This design was run with modified .lib files in place of the original ASAP7 PDK's. Gate delays, capacitances and power were changed (see the excerpt below), so these are not the results of the original ASAP7. The PDK's .lef, .gds and wire RC files are unchanged.

File: config.mk
export PLATFORM = asap7
export DESIGN_NAME = mico8_xmem_arbiter
export DESIGN_NICKNAME = d
export VERILOG_FILES = /design/src/rtl/mico8_xmem_arbiter.sv
export SDC_FILE = /design/constraint.sdc
export NUM_CORES = 1
export LEC_CHECK = 0
export BC_NLDM_LIB_FILES = /design/modified/asap7sc7p5t_AO_RVT_FF_nldm_211120.lib /design/modified/asap7sc7p5t_INVBUF_RVT_FF_nldm_220122.lib /design/modified/asap7sc7p5t_OA_RVT_FF_nldm_211120.lib /design/modified/asap7sc7p5t_SIMPLE_RVT_FF_nldm_211120.lib /design/modified/asap7sc7p5t_SEQ_RVT_FF_nldm_220123.lib
export BUFFER_PORTS_ARGS = -buffer_cell BUFx2_ASAP7_75t_R
export CORE_MARGIN = 1.2
export CORE_UTILIZATION = 40
export CORNER = BC
export CTS_CLUSTER_DIAMETER = 40
export CTS_CLUSTER_SIZE = 30
export DETAILED_ROUTE_END_ITERATION = 16
export PLACE_DENSITY = 0.66
export SLEW_MARGIN = 20
export SYNTH_ARGS = -nofsm -noshare
export SYNTH_HDL_FRONTEND = slang
export SYNTH_SLANG_ARGS = --single-unit
File: constraint.sdc
# times in ps, capacitances in fF
create_clock -name clk -period 335 [get_ports clk]
set_clock_uncertainty 15 [all_clocks]
set_input_delay 16.75 -clock clk [delete_from_list [all_inputs] [get_ports clk]]
set_output_delay 16.75 -clock clk [all_outputs]
set_load 2 [all_outputs]
File: src/rtl/mico8_xmem_arbiter.sv
// Round-robin arbiter sharing one synchronous BSRAM between the isp8 core
// external-memory bus and a debug/DMA requester, one access in flight.
module mico8_xmem_arbiter #(
  parameter int ADDR_W  = 8,
  parameter int DATA_W  = 8,
  parameter int MEM_LAT = 1
) (
  input  logic              clk,
  input  logic              rst_n,
  input  logic              core_rd,
  input  logic              core_wr,
  input  logic [ADDR_W-1:0] core_addr,
  input  logic [DATA_W-1:0] core_wdata,
  output logic [DATA_W-1:0] core_rdata,
  output logic              core_ready,
  input  logic              dbg_req,
  input  logic              dbg_we,
  input  logic [ADDR_W-1:0] dbg_addr,
  input  logic [DATA_W-1:0] dbg_wdata,
  output logic [DATA_W-1:0] dbg_rdata,
  output logic              dbg_done,
  output logic              mem_ce,
  output logic              mem_we,
  output logic [ADDR_W-1:0] mem_addr,
  output logic [DATA_W-1:0] mem_wdata,
  input  logic [DATA_W-1:0] mem_rdata
);

  typedef enum logic [1:0] {
    IDLE,
    ACCESS,
    WAIT,
    RESP
  } state_t;

  localparam logic [1:0] LAST = 2'(MEM_LAT - 1);

  state_t state_q, state_d;

  logic              gnt_dbg_q, gnt_dbg_d;
  logic              is_wr_q, is_wr_d;
  logic              prio_dbg_q, prio_dbg_d;
  logic [1:0]        cnt_q, cnt_d;
  logic [ADDR_W-1:0] addr_q, addr_d;
  logic [DATA_W-1:0] wdata_q, wdata_d;
  logic              ce_q, ce_d;
  logic              we_q, we_d;
  logic              core_ready_q, core_ready_d;
  logic              dbg_done_q, dbg_done_d;
  logic [DATA_W-1:0] core_rdata_q, core_rdata_d;
  logic [DATA_W-1:0] dbg_rdata_q, dbg_rdata_d;

  logic core_req;
  logic pick_dbg;

  assign core_req = core_rd | core_wr;
  assign pick_dbg = dbg_req & (~core_req | prio_dbg_q);

  always_comb begin
    state_d      = state_q;
    gnt_dbg_d    = gnt_dbg_q;
    is_wr_d      = is_wr_q;
    prio_dbg_d   = prio_dbg_q;
    cnt_d        = cnt_q;
    addr_d       = addr_q;
    wdata_d      = wdata_q;
    ce_d         = 1'b0;
    we_d         = 1'b0;
    core_ready_d = 1'b0;
    dbg_done_d   = 1'b0;
    core_rdata_d = core_rdata_q;
    dbg_rdata_d  = dbg_rdata_q;
    unique case (state_q)
      IDLE: begin
        if (core_req | dbg_req) begin
          gnt_dbg_d = pick_dbg;
          if (pick_dbg) begin
            addr_d  = dbg_addr;
            wdata_d = dbg_wdata;
            is_wr_d = dbg_we;
          end else begin
            addr_d  = core_addr;
            wdata_d = core_wdata;
            // rd and wr together is treated as a read
            is_wr_d = core_wr & ~core_rd;
          end
          ce_d    = 1'b1;
          we_d    = is_wr_d;
          state_d = ACCESS;
        end
      end
      ACCESS: begin
        cnt_d = 2'd0;
        if (is_wr_q) begin
          core_ready_d = ~gnt_dbg_q;
          dbg_done_d   = gnt_dbg_q;
          state_d      = RESP;
        end else begin
          state_d = WAIT;
        end
      end
      WAIT: begin
        if (cnt_q == LAST) begin
          if (gnt_dbg_q) dbg_rdata_d = mem_rdata;
          else core_rdata_d = mem_rdata;
          core_ready_d = ~gnt_dbg_q;
          dbg_done_d   = gnt_dbg_q;
          state_d      = RESP;
        end else begin
          cnt_d = cnt_q + 2'd1;
        end
      end
      RESP: begin
        // next contention goes to the requester not just served
        prio_dbg_d = ~gnt_dbg_q;
        state_d    = IDLE;
      end
      default: state_d = IDLE;
    endcase
  end

  always_ff @(posedge clk or negedge rst_n) begin
    if (!rst_n) begin
      state_q      <= IDLE;
      gnt_dbg_q    <= 1'b0;
      is_wr_q      <= 1'b0;
      prio_dbg_q   <= 1'b0;
      cnt_q        <= 2'd0;
      addr_q       <= '0;
      wdata_q      <= '0;
      ce_q         <= 1'b0;
      we_q         <= 1'b0;
      core_ready_q <= 1'b0;
      dbg_done_q   <= 1'b0;
      core_rdata_q <= '0;
      dbg_rdata_q  <= '0;
    end else begin
      state_q      <= state_d;
      gnt_dbg_q    <= gnt_dbg_d;
      is_wr_q      <= is_wr_d;
      prio_dbg_q   <= prio_dbg_d;
      cnt_q        <= cnt_d;
      addr_q       <= addr_d;
      wdata_q      <= wdata_d;
      ce_q         <= ce_d;
      we_q         <= we_d;
      core_ready_q <= core_ready_d;
      dbg_done_q   <= dbg_done_d;
      core_rdata_q <= core_rdata_d;
      dbg_rdata_q  <= dbg_rdata_d;
    end
  end

  assign mem_ce     = ce_q;
  assign mem_we     = we_q;
  assign mem_addr   = addr_q;
  assign mem_wdata  = wdata_q;
  assign core_ready = core_ready_q;
  assign dbg_done   = dbg_done_q;
  assign core_rdata = core_rdata_q;
  assign dbg_rdata  = dbg_rdata_q;

endmodule
File: asap7_excerpts/config.mk
# From asap7/config.mk (excerpt)
# A value set with ?= is a default, which the design's own settings replace.
export DONT_USE_CELLS          = *x1p*_ASAP7* *xp*_ASAP7*
export DONT_USE_CELLS          += SDF* ICG*
export IO_PLACER_H             ?= M4
export IO_PLACER_V             ?= M5
export MIN_ROUTING_LAYER       ?= M2
export MIN_CLK_ROUTING_LAYER   ?= M4
export MAX_ROUTING_LAYER       ?= M7
File: asap7_excerpts/tech.lef
# From asap7/lef/asap7_tech_1x_201209.lef (excerpt)
LAYER M1
  TYPE ROUTING ;
  DIRECTION VERTICAL ;
  PITCH 0.036 ;
  WIDTH 0.018 ;
END M1
LAYER M2
  TYPE ROUTING ;
  DIRECTION HORIZONTAL ;
  WIDTH 0.018 ;
  PITCH 0.045 0.036 ;
END M2
LAYER M3
  TYPE ROUTING ;
  DIRECTION VERTICAL ;
  PITCH 0.036 ;
  WIDTH 0.018 ;
END M3
LAYER M4
  TYPE ROUTING ;
  DIRECTION HORIZONTAL ;
  PITCH 0.048 ;
  WIDTH 0.024 ;
END M4
LAYER M5
  TYPE ROUTING ;
  DIRECTION VERTICAL ;
  PITCH 0.048 ;
  WIDTH 0.024 ;
END M5
LAYER M6
  TYPE ROUTING ;
  DIRECTION HORIZONTAL ;
  PITCH 0.064 ;
  WIDTH 0.032 ;
END M6
LAYER M7
  TYPE ROUTING ;
  DIRECTION VERTICAL ;
  PITCH 0.064 ;
  WIDTH 0.032 ;
  TYPE ROUTING ;
  DIRECTION VERTICAL ;
END M7
# From asap7/lef/asap7sc7p5t_28_R_1x_220121a.lef (excerpt)
SITE asap7sc7p5t
  CLASS CORE ;
  SIZE 0.054 BY 0.270 ;
END asap7sc7p5t
File: asap7_excerpts/setRC.tcl
# From asap7/setRC.tcl (excerpt)
# kohm/um and fF/um, for estimates until the routed wires are extracted.
set_layer_rc -layer M2 -resistance 4.62311E-02 -capacitance 1.84542E-01
set_layer_rc -layer M3 -resistance 3.63251E-02 -capacitance 1.53955E-01
set_layer_rc -layer M4 -resistance 2.03083E-02 -capacitance 1.89434E-01
set_layer_rc -layer M5 -resistance 1.93005E-02 -capacitance 1.71593E-01
set_layer_rc -layer M6 -resistance 1.18619E-02 -capacitance 1.76146E-01
set_layer_rc -layer M7 -resistance 1.25311E-02 -capacitance 1.47030E-01
set_wire_rc -signal -resistance 3.23151E-02 -capacitance 1.73323E-01
set_wire_rc -clock -resistance 5.13971E-02 -capacitance 1.44549E-01
File: asap7_excerpts/modified/cells.lib
/* modified .lib: these are not the original PDK's values */
/* An excerpt, not the whole library; the values are the modified ones that the flow read. It holds,
   for a selection of cell families, the type with the most instances after synthesis (run 1). It
   also covers part of the worst setup path after synthesis (run 1). Delay tables are given for some
   arcs of that path, cut to the rows and columns near its slews and loads. Where several tables fit
   an arc's edges, the slowest sets its delay; tables that set no delay on this path are left out.
   Further tables are examples, with their first few index points only. Units and nominal
   conditions, the same in each file, are given once. Other cells, attributes and tables are
   omitted. */
/* /design/modified/asap7sc7p5t_AO_RVT_FF_nldm_211120.lib (modified) */
library (asap7sc7p5t_AO_RVT_FF_nldm_211120) {
  delay_model : table_lookup;
  capacitive_load_unit (1,ff);
  leakage_power_unit : "1pW";
  time_unit : "1ps";
  voltage_unit : "1V";
  nom_voltage : 0.77;
  lu_table_template (delay_template_7x7_x1) {
    variable_1 : input_net_transition;
    variable_2 : total_output_net_capacitance;
  }
  power_lut_template (power_template_7x7_x1) {
    variable_1 : input_transition_time;
    variable_2 : total_output_net_capacitance;
  }
  cell (AO221x1_ASAP7_75t_R) {
    area : 0.1458;
    leakage_power () {
      value : 92.3846;
    }
    pin (Y) {
      direction : output;
      function : "(A1 * A2) + (B1 * B2) + (C)";
      timing () {
        related_pin : "A2";
        timing_sense : positive_unate;
        timing_type : combinational;
        when : "(A1 * !B1 * !B2 * !C)";
        cell_rise (delay_template_7x7_x1) {
          index_1 ("10, 20");
          index_2 ("0.72, 1.44, 2.88");
          values ( \
            "32.6962, 36.7456, 43.6797", \
            "35.7595, 39.7955, 46.6906" \
          );
        }
      }
      internal_power () {
        related_pin : "C";
        when : "(!A1 * !A2 * !B1 * !B2)";
        rise_power (power_template_7x7_x1) {
          index_1 ("5, 10, 20");
          index_2 ("0.72, 1.44, 2.88");
          values ( \
            "0.0854724, 0.0888961, 0.0927001", \
            "0.0829649, 0.0862286, 0.0892218", \
            "0.0803539, 0.0818112, 0.0849328" \
          );
        }
      }
    }
    pin (A1) {
      direction : input;
      capacitance : 0.587326;
    }
    pin (A2) {
      direction : input;
      capacitance : 0.549037;
    }
    pin (B1) {
      direction : input;
      capacitance : 0.638887;
    }
    pin (B2) {
      direction : input;
      capacitance : 0.602096;
    }
    pin (C) {
      direction : input;
      capacitance : 0.598541;
    }
  }
}
/* /design/modified/asap7sc7p5t_INVBUF_RVT_FF_nldm_220122.lib (modified) */
library (asap7sc7p5t_INVBUF_RVT_FF_nldm_211120) {
  lu_table_template (delay_template_7x7_x1) {
    variable_1 : input_net_transition;
    variable_2 : total_output_net_capacitance;
  }
  cell (BUFx3_ASAP7_75t_R) {
    area : 0.08748;
    leakage_power () {
      value : 333.99;
    }
    pin (Y) {
      direction : output;
      function : "A";
    }
    pin (A) {
      direction : input;
      capacitance : 0.679643;
    }
  }
  cell (BUFx6f_ASAP7_75t_R) {
    area : 0.1458;
    pin (Y) {
      direction : output;
      function : "A";
      timing () {
        related_pin : "A";
        timing_sense : positive_unate;
        timing_type : combinational;
        cell_rise (delay_template_7x7_x1) {
          index_1 ("10, 20, 40, 80");
          index_2 ("2.88, 5.76, 11.52");
          values ( \
            "13.6481, 15.4565, 18.5723", \
            "16.3607, 18.1901, 21.3194", \
            "20.0771, 21.9577, 25.1654", \
            "24.8967, 26.8889, 30.2037" \
          );
        }
      }
    }
    pin (A) {
      direction : input;
      capacitance : 1.3065;
    }
  }
  cell (INVx1_ASAP7_75t_R) {
    area : 0.04374;
    leakage_power () {
      value : 62.6231;
    }
    pin (Y) {
      direction : output;
      function : "!A";
      timing () {
        related_pin : "A";
        timing_sense : negative_unate;
        timing_type : combinational;
        cell_rise (delay_template_7x7_x1) {
          index_1 ("5, 10, 20");
          index_2 ("0.72, 1.44");
          values ( \
            "5.40546, 7.46082", \
            "6.94372, 9.21103", \
            "9.12066, 12.1323" \
          );
        }
      }
    }
    pin (A) {
      direction : input;
      capacitance : 0.581159;
    }
  }
}
/* /design/modified/asap7sc7p5t_OA_RVT_FF_nldm_211120.lib (modified) */
library (asap7sc7p5t_OA_RVT_FF_nldm_211120) {
  lu_table_template (delay_template_7x7_x1) {
    variable_1 : input_net_transition;
    variable_2 : total_output_net_capacitance;
  }
  power_lut_template (power_template_7x7_x1) {
    variable_1 : input_transition_time;
    variable_2 : total_output_net_capacitance;
  }
  cell (OA21x2_ASAP7_75t_R) {
    area : 0.10206;
    leakage_power () {
      value : 219.027;
    }
    pin (Y) {
      direction : output;
      function : "(A1 * B) + (A2 * B)";
      timing () {
        related_pin : "B";
        timing_sense : positive_unate;
        timing_type : combinational;
        when : "(A1 * !A2)";
        cell_rise (delay_template_7x7_x1) {
          index_1 ("5, 10, 20");
          index_2 ("1.44, 2.88");
          values ( \
            "24.1687, 27.9695", \
            "25.5367, 29.3351", \
            "28.2081, 32.0012" \
          );
        }
      }
      internal_power () {
        related_pin : "B";
        when : "(!A1 * A2)";
        rise_power (power_template_7x7_x1) {
          index_1 ("5, 10");
          index_2 ("1.44, 2.88");
          values ( \
            "0.161403, 0.168872", \
            "0.157017, 0.163991" \
          );
        }
      }
    }
    pin (A1) {
      direction : input;
      capacitance : 0.587439;
    }
    pin (A2) {
      direction : input;
      capacitance : 0.616065;
    }
    pin (B) {
      direction : input;
      capacitance : 0.604505;
    }
  }
}
/* /design/modified/asap7sc7p5t_SIMPLE_RVT_FF_nldm_211120.lib (modified) */
library (asap7sc7p5t_SIMPLE_RVT_FF_nldm_250407) {
  lu_table_template (delay_template_7x7) {
    variable_1 : input_net_transition;
    variable_2 : total_output_net_capacitance;
  }
  cell (AND2x2_ASAP7_75t_R) {
    area : 0.08748;
    cell_leakage_power : 151.707;
    leakage_power () {
      value : 151.707;
    }
    pin (Y) {
      direction : output;
      function : "(A * B)";
      timing () {
        related_pin : "A";
        timing_sense : positive_unate;
        timing_type : combinational;
        cell_rise (delay_template_7x7) {
          index_1 ("5, 10, 20");
          index_2 ("1.44, 2.88");
          values ( \
            "19.2043, 22.4927", \
            "20.4862, 23.7714", \
            "22.7738, 26.0765" \
          );
        }
      }
    }
    pin (A) {
      direction : input;
      capacitance : 0.458077;
    }
    pin (B) {
      direction : input;
      capacitance : 0.467379;
    }
  }
  cell (NAND2x1_ASAP7_75t_R) {
    area : 0.08748;
    cell_leakage_power : 127.06;
    leakage_power () {
      value : 127.06;
    }
    pin (Y) {
      direction : output;
      function : "(!A) + (!B)";
    }
    pin (A) {
      direction : input;
      capacitance : 1.12214;
    }
    pin (B) {
      direction : input;
      capacitance : 1.12377;
    }
  }
  cell (NAND2x2_ASAP7_75t_R) {
    area : 0.1458;
    pin (Y) {
      direction : output;
      function : "(!A) + (!B)";
      timing () {
        related_pin : "B";
        timing_sense : negative_unate;
        timing_type : combinational;
        cell_rise (delay_template_7x7) {
          index_1 ("40, 80");
          index_2 ("1.44, 2.88, 5.76");
          values ( \
            "17.6466, 22.4049, 30.0623", \
            "24.1125, 30.3898, 40.4439" \
          );
        }
      }
    }
    pin (A) {
      direction : input;
      capacitance : 2.18305;
    }
    pin (B) {
      direction : input;
      capacitance : 2.31063;
    }
  }
  cell (NOR2x1_ASAP7_75t_R) {
    area : 0.08748;
    cell_leakage_power : 101.838;
    leakage_power () {
      value : 101.838;
    }
    pin (Y) {
      direction : output;
      function : "(!A * !B)";
      timing () {
        related_pin : "A";
        timing_sense : negative_unate;
        timing_type : combinational;
        cell_rise (delay_template_7x7) {
          index_1 ("5, 10, 20");
          index_2 ("0.72, 1.44");
          values ( \
            "7.48223, 9.5654", \
            "8.8262, 10.9759", \
            "10.5577, 13.1207" \
          );
        }
      }
    }
    pin (A) {
      direction : input;
      capacitance : 0.871552;
    }
    pin (B) {
      direction : input;
      capacitance : 0.883352;
    }
  }
  cell (OR3x1_ASAP7_75t_R) {
    area : 0.08748;
    cell_leakage_power : 117.947;
    leakage_power () {
      value : 117.947;
    }
    pin (Y) {
      direction : output;
      function : "(A) + (B) + (C)";
      timing () {
        related_pin : "A";
        timing_sense : positive_unate;
        timing_type : combinational;
        cell_rise (delay_template_7x7) {
          index_1 ("5, 10");
          index_2 ("0.72, 1.44, 2.88");
          values ( \
            "10.9841, 13.2727, 17.5624", \
            "12.5314, 14.8229, 19.1209" \
          );
        }
      }
    }
    pin (A) {
      direction : input;
      capacitance : 0.522956;
    }
    pin (B) {
      direction : input;
      capacitance : 0.49055;
    }
    pin (C) {
      direction : input;
      capacitance : 0.517014;
    }
  }
  cell (TIEHIx1_ASAP7_75t_R) {
    area : 0.04374;
    cell_leakage_power : 2.14482;
    leakage_power () {
      value : 2.14482;
    }
    pin (H) {
      direction : output;
      function : "1";
    }
  }
  cell (XOR2x2_ASAP7_75t_R) {
    area : 0.16038;
    cell_leakage_power : 317.017;
    leakage_power () {
      value : 317.017;
    }
    pin (Y) {
      direction : output;
      function : "(A * !B) + (!A * B)";
      timing () {
        related_pin : "A";
        timing_sense : non_unate;
        timing_type : combinational;
        cell_rise (delay_template_7x7) {
          index_1 ("5, 10, 20");
          index_2 ("1.44, 2.88, 5.76");
          values ( \
            "46.2377, 51.4125, 60.2215", \
            "49.1747, 54.3578, 63.1651", \
            "54.2828, 59.4702, 68.283" \
          );
        }
      }
    }
    pin (A) {
      direction : input;
      capacitance : 1.00578;
    }
    pin (B) {
      direction : input;
      capacitance : 1.09256;
    }
  }
}
/* /design/modified/asap7sc7p5t_SEQ_RVT_FF_nldm_220123.lib (modified) */
library (asap7sc7p5t_SEQ_RVT_FF_nldm_220123) {
  lu_table_template (delay_template_7x7) {
    variable_1 : input_net_transition;
    variable_2 : total_output_net_capacitance;
  }
  power_lut_template (passive_power_template_7x1) {
    variable_1 : input_transition_time;
  }
  cell (DFFASRHQNx1_ASAP7_75t_R) {
    area : 0.37908;
    leakage_power () {
      value : 251.686;
    }
    pin (QN) {
      direction : output;
      function : "IQN";
      timing () {
        related_pin : "CLK";
        timing_sense : non_unate;
        timing_type : rising_edge;
        cell_rise (delay_template_7x7) {
          index_1 ("5, 10");
          index_2 ("1.44, 2.88, 5.76");
          values ( \
            "54.6423, 62.5123, 75.5776", \
            "56.7013, 64.5751, 77.6377" \
          );
        }
      }
    }
    pin (CLK) {
      direction : input;
      capacitance : 0.588688;
      internal_power () {
        when : "(!D * !RESETN * !SETN * !QN)";
        rise_power (passive_power_template_7x1) {
          index_1 ("5, 10");
          values ( \
            "0.210735, 0.207686" \
          );
        }
      }
    }
    pin (D) {
      direction : input;
      capacitance : 0.729412;
    }
    pin (RESETN) {
      direction : input;
      capacitance : 0.939404;
    }
    pin (SETN) {
      direction : input;
      capacitance : 1.36242;
    }
    ff (IQN,IQNN) {
      clear : "!SETN";
      clocked_on : "CLK";
      next_state : "!D";
      preset : "!RESETN";
    }
  }
}
(results with the modified .lib)
== Yosys cells after proc, flatten, opt, wreduce, memory -nomap -nowiden ==
Cells that the tools add are included.

* Reduce and logical (&&, ||, !) cells: 8
* Equality and inequality tests: 6
* Bitwise logic cells: 8
* Add/sub/neg operators: 1
* Mux-type cells: 19

{| class="wikitable"
|+ Operator list
! kind !! count
|-
| two-way mux 8 bit || 2
|-
| two-way mux 1 bit || 10
|-
| case mux 2 bit (4 select lines) || 1
|-
| two-way mux 2 bit || 3
|-
| inequality test 2 bit, second input constant || 3
|-
| AND reduction 2 bit || 3
|-
| AND reduction 3 bit || 2
|-
| == test 2 bit, second input constant || 2
|-
| logical NOT 2 bit || 2
|-
| case mux 1 bit (2 select lines) || 2
|-
| case mux 2 bit (2 select lines) || 1
|-
| NOT 1 bit || 3
|-
| bitwise OR 1 bit || 3
|-
| adder 2 x 1 -> 2 bit, second input constant || 1
|-
| AND 1 bit || 2
|-
| == test 2 x 1 -> 1 bit, second input constant || 1
|-
| nonzero test 2 bit || 1
|}

* Word-level logic and storage cells: 55
* Register bits after elaboration: 43

== Depth between registers and ports, before layout ==
Gate-level depths: netlist (run 1).

* Depth after elaboration: 7
* Gate-level depth with buffers: 6

== Worst setup path before layout (run 1) ==
No wires, ideal clock.

* Path type: reg2reg
* From: register prio_dbg_q
* To: register addr_q[3], in the netlist mem_addr[3]
* Required time: 299.8 ps
* Path slack: 90.9 ps
* Cell stages (with the launch flop): 6
* Period minus slack after synthesis: 244.1 ps
* Data arrival time: 208.8 ps
* Path through: DFFASRHQNx1 OAI21x1 NAND2x2 BUFx6f AO221x1 OA21x2

* Longest elaborated chain between the ends: 3

{| class="wikitable"
|+ RTL lines
! what !! RTL line !! source
|-
| start, declared || 42 || <nowiki>logic prio_dbg_q, prio_dbg_d;</nowiki>
|-
| start signal, assigned || 141 || <nowiki>prio_dbg_q <= prio_dbg_d;</nowiki>
|-
| bitwise OR 1 bit || 57 || <nowiki>assign pick_dbg = dbg_req & (~core_req | prio_dbg_q);</nowiki>
|-
| AND 1 bit || 57 ||
|-
| two-way mux 8 bit || 77 || <nowiki>if (pick_dbg) begin</nowiki>
|-
| end signal, assigned || 143 || <nowiki>addr_q <= addr_d;</nowiki>
|-
| end, declared || 44 || <nowiki>logic [ADDR_W-1:0] addr_q, addr_d;</nowiki>
|}

Every way passes these cells.
A chain may end at the register's enable or synchronous reset.

== Worst setup path after layout (run 1) ==
* From: register state_q[1]
* To: register dbg_rdata_q[1], in the netlist dbg_rdata[1]

* Longest elaborated chain between the ends: 2

{| class="wikitable"
|+ RTL lines
! what !! RTL line !! source
|-
| start, declared || 38 || <nowiki>state_t state_q, state_d;</nowiki>
|-
| start signal, assigned || 138 || <nowiki>state_q <= state_d;</nowiki>
|-
| == test 2 bit || 73 || <nowiki>unique case (state_q)</nowiki>
|-
| AND reduction 3 bit (no line) || -- ||
|-
| end signal, assigned || 150 || <nowiki>dbg_rdata_q <= dbg_rdata_d;</nowiki>
|-
| end, declared || 51 || <nowiki>logic [DATA_W-1:0] dbg_rdata_q, dbg_rdata_d;</nowiki>
|}

Every way passes these cells.

== Cells and area after synthesis (run 1), for the excerpt's cell types ==
{| class="wikitable"
|+ Cells by type
! cell !! count !! area of all instances (um2)
|-
| INVx1 || 45 || 1.968
|-
| DFFASRHQNx1 || 43 || 16.300
|-
| OA21x2 || 26 || 2.654
|-
| AO221x1 || 16 || 2.333
|-
| AND2x2 || 16 || 1.400
|-
| NAND2x1 || 10 || 0.875
|-
| NOR2x1 || 9 || 0.787
|-
| BUFx3 || 6 || 0.525
|-
| OR3x1 || 4 || 0.350
|-
| BUFx6f || 2 || 0.292
|-
| XOR2x2 || 1 || 0.160
|-
| NAND2x2 || 1 || 0.146
|-
| TIEHIx1 || 1 || 0.044
|-
| types not in the excerpt (15) || 33 || 3.528
|-
| all cells || 213 || 31.362
|}

== Slew, load and delay along the worst setup path after synthesis (run 1) ==
No wires, ideal clock.

* Path type: reg2reg
* Clock arrival at the launching flip-flop: 0.0 ps

{| class="wikitable"
|+ Arcs
! cell !! arc !! edges !! slew at the input (ps) !! load capacitance (fF) !! cell delay (ps)
|-
| DFFASRHQNx1 || CLK to QN || rise to rise || 0.0 || 2.43 || 58.0
|-
| OAI21x1 || B to Y || rise to fall || 33.3 || 7.05 || 41.1
|-
| NAND2x2 || B to Y || fall to rise || 58.8 || 4.58 || 31.3
|-
| BUFx6f || A to Y || rise to rise || 36.6 || 5.46 || 21.1
|-
| AO221x1 || A2 to Y || rise to rise || 10.4 || 0.60 || 32.2
|-
| OA21x2 || B to Y || rise to rise || 15.3 || 0.73 || 25.1
|}

* Data arrival time: 208.8 ps
* Required time: 299.8 ps
* Path slack: 90.9 ps

(results with the modified .lib)
==> metrics, run 1 <==
Inserted Clock Buffers 5; Final Hold Fails 5; first-pass GRT wire length 1081 um; slew margin rel. a little over two fifths; Synth area leaders DFFASRHQNx1 (52%), OA21x2 (8.5%), AO221x1 (7.4%); top_reg_cell synth DFFASRHQNx1; Critical Path RT roughly 350 ps; worst-path cell chain OR4x1, NAND2x1, OA21x2, BUFx2; worst path arrival time between 300 and 400 ps; top-count cell post-synth INVx1; top layer in use M5; total die area 126.7 um2; share of layout cells above drive strength 1 50.65%; M3 wire length around 320 um; Cells after Synth approximately 210; CP startpoint kind flop; Setup violations, final 0; GPL Wtd Cong about 0.56; vias about 2,500; P&R area growth vs syn 40.86%; Max Cap Viol 0; DR WL M4 about 62 um; core area 76.05 um2; Worst Hold Class in2async; CTS resizes 0; status finished with violations; Die Width between 10 and 15 um; Seq pwr share 33.9%; failing checks hold timing; M2 wire length 239 um; sw frac around half; min Tclk post-route just under 300 ps; Clock Tree Buf Depth 2; worst setup path class reg2reg; Final nets around 430; Tightest Pin Transition 179.6 ps; Synth top cells by count INVx1 (45), DFFASRHQNx1 (43), OA21x2 (26); Leakage Power about 37 nW; post-DR wirelength/cell 1.515 um; post-synthesis register bit count 43; switching power around 0.00039 W; Worst Path Max Fanout 16; Global Route Usage Sum about 6.7%; ys async rst share 100.0%; DRT iter0 DRCs between 80 and 90; GRT Residual Overflow 0; mapped cell area ~31 um2; largest net degree at the start of global routing 44; sequential element share of the synthesized area 51.98%; PwrDens 18,300 nW/um2; I/O Pins 82; Sink Count between 40 and 50; fmax ~3400 MHz; final WL between 600 and 700 um; Gate power share 56.2%; Clk pwr share 9.9%; Starting Density ~41%; Cell Area, Placed approximately 40 um2; Residual DRC 0; vias in the first global route 2,532; Worst Setup End Kind flop; # diodes 0; synth warn 1; worst vdd ir about 0.0043 V; vias per cell 5.669; max-slew violations 0; 1st-pass router iterations 4; RSZ-0062 raised after global routing no; Cell Int Power between 0.0004 and 0.0005 W; TritonCTS clock tree built; area leader, netlist DFFASRHQNx1; fin area approximately 44 um2; die height 11.25 um; DP HPWL between 400 and 500 um; Critical-path top delay cell DFFASRHQNx1; synthesized area per cell between 0.1 and 0.15 um2; final antenna-violating net count 0; Setup TNS 0 ps; Netlist cell types 28; fin crit share 87.46%; FP Rows 32; Clock Root Buffer BUFx2; H-tree levels 2; Clk Latency, worst-skew pair approximately 44 ps; top cell type's share of synthesized area 51.98%; Final Util between 50% and 60%; number of port buffers 81; Reg clk slew, reported paths approximately 31 ps; Worst path max stage delay 106 ps; Final Hold Slack -3.676 ps
[layout make-up]
type | count | area, um2
clock buffers | 5 | 0.3645
clock inverters | 2 | 0.1312
fillers | 437 | 31.87
inverters | 46 | 2.027
multi-input cells | 111 | 11.88
flip-flops and latches | 43 | 16.30
well taps | 64 | 1.866
tie cells | 43 | 1.881
repair buffers | 133 | 9.725
[metal layers]
metal | vias to the layer above | track usage (%)
M1 | 989 | -
M2 | 1322 | 13.93
M3 | 168 | 13.64
M4 | 55 | 2.055
M5 | 0 | 3.094
M6 | 0 | 0
M7 | - | 0
[power groups by stage]
stage / registers [W] / clock network [W] / logic [W]
floorplan: 0.000264 / 0 / 0.000346
global placement: 0.000278 / 0 / 0.000430
detailed placement: 0.000278 / 0 / 0.000434
CTS: 0.000274 / 0.0000821 / 0.000458
global route: 0.000281 / 0.0000863 / 0.000485
finish: 0.000274 / 0.0000800 / 0.000454
[worst paths after layout]
path / start / endpoint / slack [ps] / cells past startpoint
min in group clk: dbg_addr[6] / mem_addr[6] / 7 / 4
hold reg to reg: gnt_dbg_q / dbg_done / 47 / 1
max in group asynchronous: rst_n / mem_wdata[6] / 262 / 3
setup reg to reg: state_q[1] / dbg_rdata[1] / 42 / 4
hold / removal: rst_n / mem_wdata[3] / -4 / 3
setup / recovery: state_q[1] / dbg_rdata[1] / 42 / 4
[critical path, delay by kind of cell, from the launching register on]
kind	cells	cell delay [ps]
flip-flops	1	106
AO/OA/AOI/OAI	1	28
AND/OR/NAND/NOR	2	111
buffers and inverters	1	15
[logic make-up (layout without fill, tap and decap cells)]
family          Yosys count  in the layout  synth area share [%]
other cells               1             43                0.1395
xor+xnor                  1              1                0.5114
simple gates             47             47                 14.74
compound gates           63             63                 22.64
flops                    43             43                 51.98
buf+inv                  58            186                 9.995
[cells in the final DEF (no fill, tap or decap), types with 2 or more instances in the layout]
cell type | synthesis | final
BUFx2 | 4 | 136
INVx1 | 45 | 45
DFFASRHQNx1 | 43 | 43
TIEHIx1 | 1 | 43
OA21x2 | 26 | 26
AND2x2 | 16 | 16
AO221x1 | 16 | 16
AO21x1 | 11 | 11
NAND2x1 | 10 | 10
NOR2x1 | 9 | 9
OR3x1 | 4 | 4
OA211x2 | 4 | 4
AOI21x1 | 3 | 3
INVx2 | 1 | 2
BUFx3 | 6 | 2
[flip-flops by register name, indices dropped and copies added (netlist names)]
name / cells
state_q: 2
core_ready: 1
dbg_rdata: 8
mem_addr: 8
mem_ce: 1
dbg_done: 1
is_wr_q: 1
core_rdata: 8
mem_we: 1
gnt_dbg_q: 1
mem_wdata: 8
cnt_q: 2
prio_dbg_q: 1
[what timing repair did]
action,CTS,global route
hold buffers,49,1
hold endpoints to repair,75,1
setup buffers,0,0
[per-stage QoR]
stage / std cells / setup WS [ps] / power (W) / hold slack, ps
floorplan: 255 / 90.94 / 0.0006104 / -21.07
global route: 447 / 33.49 / 0.0008522 / 3.621
finish: 447 / 42.01 / 0.0008085 / -3.676
detailed placement: 390 / 61.08 / 0.0007117 / 25.07
CTS: 446 / 42.64 / 0.0008141 / 0.4140
global placement: 390 / 62.28 / 0.0007073 / 25.02
Power figures use the tool's default switching activity.
==> inputs of run 2 (changes only) <==
HOLD_SLACK_MARGIN = 3.0   (was not set)
(results with the modified .lib)
==> metrics, run 2 (same netlist as run 1, synthesis figures left out) <==
fin cells between 400 and 500; final antenna-violating net count 0; Crit Reg-Reg Startpoint state_q[1]; first-pass GRT wire length 1080 um; DP HPWL 487.3 um; fmax between 3000 and 4000 MHz; Die Width around 11 um; core area between 70 and 80 um2; final WL roughly 680 um; P&R area growth vs syn 40.86%; share of layout cells above drive strength 1 a little over 50%; die height around 11 um; Tightest Pin Transition around 180 ps; vias in the first global route ~2,500; H-tree levels 2; 1st-pass router iterations 4; slew margin rel. 44.24%; Leakage Power approximately 37 nW; min Tclk post-route slightly below 300 ps; Setup violations, final 0; Worst R2R End dbg_rdata[1]; # diodes 0; GRT Residual Overflow 0; fin crit share 87.43%; Max Cap Viol 0; FP Rows 32; Critical Path RT 348 ps; total die area around 130 um2; Final nets between 400 and 500; Final Hold Fails 0; Clock Tree Buf Depth 2; Clock Root Buffer BUFx2; Reg clk slew, reported paths around 34 ps; # placed instances 390; r2r setup slk 42 ps; Worst Path Max Fanout 16; commonest non-fill, non-tap cells in the layout BUFx2 (136), INVx1 (45), DFFASRHQNx1 (43), TIEHIx1 (43), OA21x2 (26); Residual DRC 0; vias per cell roughly 5.6; worst path arrival time about 310 ps; max-slew violations 0; Starting Density around two fifths; Inserted Clock Buffers 5; Final Util around 58%; Cell Area, Placed approximately 40 um2; RSZ-0062 raised after global routing no; largest net degree at the start of global routing 44; fin area around 44 um2; Clk Latency, worst-skew pair 43 ps; most common cell after layout, fill and taps aside BUFx2; hold path cells 4; Global Route Usage Sum between 6 and 7%; vias 2,523; Worst Setup End Kind flop; worst vdd ir around 0.0043 V; CP startpoint kind flop; Worst Hold Class in2reg; post-DR wirelength/cell approximately 1.5 um; DR WL M4 around 61 um; Sink Count 43; Storage cell area ~16 um2; multi-input logic area 11.88 um2; Hold Path End mem_addr[6]; worst setup path class reg2reg; Setup TNS 0 ps; HP Start dbg_addr[6]; M3 wire length approximately 320 um; M2 wire length between 200 and 250 um; DRT iter0 DRCs 90; TritonCTS clock tree built; number of port buffers just over 80; Power Total ~0.00081 W; GPL Wtd Cong 0.5562; status complete, no violations; I/O Pins 82; worst reg-to-reg path cell count 4; Setup Buffers After CTS 0; fillers 442; PwrDens 18,300 nW/um2; CTS resizes 0
==> run 2: cell counts in the layout (fill, tap and decap cells not counted) <==
Identical to the previous run, type by type.
==> run 2: cell type report <==
class	count	share of cell area, %
clock buffer	5	0.8251
clock inverter	2	0.2970
inverter	46	4.587
multi-input combinational	111	26.90
sequential	43	36.90
tap	64	4.224
tie	43	4.257
timing repair buffer	133	22.01
==> run 2: worst max path at each step <==
stage | slack, ps | to | start | cells past startpoint
detailed placement | 61 | mem_wdata[4] | state_q[1] | 3
CTS | 43 | dbg_rdata[1] | state_q[1] | 4
finish | 42 | dbg_rdata[1] | state_q[1] | 4
global route | 33 | dbg_rdata[1] | state_q[1] | 4
floorplan | 91 | mem_addr[3] | prio_dbg_q | 5
global placement | 62 | mem_wdata[4] | state_q[1] | 3
==> run 2: power by group <==
group,internal (W),total (W),switching [W],leakage (nW)
clock,0.0000136,0.0000799,0.0000663,0.713
combinational,0.000191,0.000454,0.000263,29.7
sequential,0.000212,0.000274,0.0000623,6.69
total,0.000417,0.000808,0.000392,37.1
==> run 2: metrics by stage <==
stage               hold WS (ps)  worst slack [ps]
floorplan                 -21.07             90.94
global placement           25.02             62.28
detailed placement         25.07             61.08
CTS                        7.230             42.64
global route               5.607             33.49
finish                     7.387             42.12
==> run 2: routing by layer <==
layer	track usage [%]	part of all wire [%]
M4	2.055	9.0
M6	0	0
M5	3.094	8.0
M7	0	0
M3	13.62	47
M2	13.90	36
==> run 2: what timing repair did <==
| action | in CTS | in global routing |
|---|---|---|
| endpoints found under the hold margin | 75 | 0 |
| endpoints found under the setup margin | 0 | 0 |
| hold buffers | 50 | 0 |
==> run 2: critical path, cell delays in order, from the launching register on <==
cell and delay [ps]:
DFFASRHQNx1 106, OR4x1 85, NAND2x1 26, OA21x2 28
BUFx2 15
==> inputs of run 3 (changes only) <==
BUFFER_PORTS_ARGS = not set   (was -buffer_cell BUFx2_ASAP7_75t_R)
DONT_BUFFER_PORTS = 1   (was not set)
PLACE_DENSITY = not set   (was 0.66)
(results with the modified .lib)
==> metrics, run 3 (same netlist as run 1, synthesis figures left out) <==
vias in the first global route around 2,300; Clock Root Buffer BUFx2; # placed instances 309; DR WL M4 about 76 um; number of port buffers 0; Clock Tree Buf Depth 2; CP startpoint kind flop; Reg clk slew, reported paths around 32 ps; Final Util between 50% and 60%; fillers ~410; switching power around 0.00038 W; Setup Buffers After CTS 0; Critical Path RT between 300 and 400 ps; share of layout cells above drive strength 1 a little over two fifths; Clk Latency, worst-skew pair 43 ps; status complete, no violations; sw frac 49.15%; final WL around 670 um; Tightest Pin Transition roughly 170 ps; Setup TNS 0 ps; Global Route Usage Sum 6.461%; FP Rows 32; worst-path cell chain NAND2x1, OR4x1, NAND2x1, OA21x2, BUFx2; Worst Setup End Kind flop; Starting Density 41.24%; P&R area growth vs syn 28.17%; PwrDens 19,420 nW/um2; Sink Count 43; I/O Pins 82; RSZ-0062 raised after global routing no; post-DR wirelength/cell approximately 1.7 um; min Tclk post-route roughly 300 ps; max-slew violations 0; worst setup path class reg2reg; most frequent CP cell NAND2x1; commonest non-fill, non-tap cells in the layout BUFx2 (81), INVx1 (46), DFFASRHQNx1 (43), TIEHIx1 (43), OA21x2 (26); die height between 10 and 15 um; Final Hold Fails 0; fin crit share between 80 and 90%; TritonCTS clock tree built; Max Cap Viol 0; Final nets between 300 and 400; H-tree levels 2; worst path arrival time ~310 ps; Setup violations, final 0; most common cell after layout, fill and taps aside BUFx2; total die area 126.7 um2; 1st-pass router iterations 4; final antenna-violating net count 0; GRT Residual Overflow 0; Inserted Clock Buffers 5; M3 wire length a little over 300 um; Clk pwr share between 10% and 20%; Worst path max stage delay a little under 100 ps; Seq pwr share between 30% and 40%; Die Width about 11 um; Worst Hold Class in2async; vias around 2,300; Residual DRC 0; M2 wire length 225 um; largest net degree at the start of global routing between 40 and 50; core area between 70 and 80 um2; DRT iter0 DRCs 82; # diodes 0; first-pass GRT wire length ~1000 um; fmax between 3000 and 4000 MHz; Gate power share about 54%; DP HPWL around 450 um; vias per cell a little under 6; fin cells just under 400; Cell Int Power ~0.0004 W; Worst Path Max Fanout 16; Final Hold Slack roughly 4.1 ps; worst vdd ir between 0.003 and 0.004 V; Critical-path top delay cell DFFASRHQNx1; Leakage Power 32.08 nW; slew margin rel. 46.84%; GPL Wtd Cong approximately 0.55
==> run 3: changes by cell type in the layout (fill, tap and decap cells not counted), sizes merged <==
| cell | previous run | this run |
|---|---|---|
| BUF | 138 | 83 |
| INV | 48 | 49 |
==> run 3: area by class of cell <==
| type | instances | area (um2) | area share [%] |
|---|---|---|---|
| Multi-Input combinational cell | 111 | 11.88 | 29.56 |
| Sequential cell | 43 | 16.30 | 40.55 |
| Clock inverter | 3 | 0.1604 | 0.3990 |
| Timing Repair Buffer | 78 | 5.715 | 14.22 |
| Inverter | 46 | 2.027 | 5.042 |
| Tie cell | 43 | 1.881 | 4.679 |
| Tap cell | 64 | 1.866 | 4.643 |
| Clock buffer | 5 | 0.3645 | 0.9068 |
==> run 3: worst paths after layout <==
path,cells after the start,slack [ps],to,start
setup / recovery,5,34,dbg_rdata[7],state_q[0]
hold / removal,3,4,mem_we,rst_n
setup reg to reg,5,34,dbg_rdata[7],state_q[0]
hold reg to reg,1,48,dbg_done,gnt_dbg_q
max in group asynchronous,3,262,core_rdata[3],rst_n
min in group clk,3,5,gnt_dbg_q,dbg_req
==> run 3: stage by stage <==
stage          setup slack, ps  power [W]  area [um2]
2_1_floorplan            90.94  0.0006104       33.20
3_5_place_dp             59.95  0.0006439       34.13
3_3_place_gp             58.96  0.0006414       34.13
5_1_grt                  26.18  0.0008209       40.20
6_report                 34.32  0.0007808       40.20
4_1_cts                  38.66  0.0007846       40.20
==> run 3: layer usage <==
metal  vias to the layer above  track usage [%]  share of wire, %
M1                         880                -                 -
M2                        1228            13.12                34
M3                         148            12.93                46
M4                          62            2.408                11
M5                           0            3.227               8.5
M6                           0                0                 0
M7                           -                0                 0
==> run 3: power by group through the flow <==
stage / clock network (W) / registers [W] / logic, W
after floorplan: 0 / 0.000264 / 0.000346
after global placement: 0 / 0.000280 / 0.000362
after detailed placement: 0 / 0.000280 / 0.000364
after CTS: 0.0000839 / 0.000277 / 0.000424
after global routing: 0.0000871 / 0.000283 / 0.000451
final: 0.0000793 / 0.000277 / 0.000425
==> run 3: worst max-delay path: cells and delay by family, from the launching register on <==
| family | cells | cell delay [ps] |
|---|---|---|
| AND/OR/NAND/NOR | 3 | 124 |
| buffers and inverters | 1 | 16 |
| AO/OA/AOI/OAI | 1 | 28 |
| flip-flops | 1 | 96 |
==> run 3: repair_timing <==
| action | 4_1_cts | 5_1_grt |
|---|---|---|
| hold buffers | 76 | 0 |
| hold endpoints to repair | 77 | 0 |
| resized for setup | 0 | 0 |
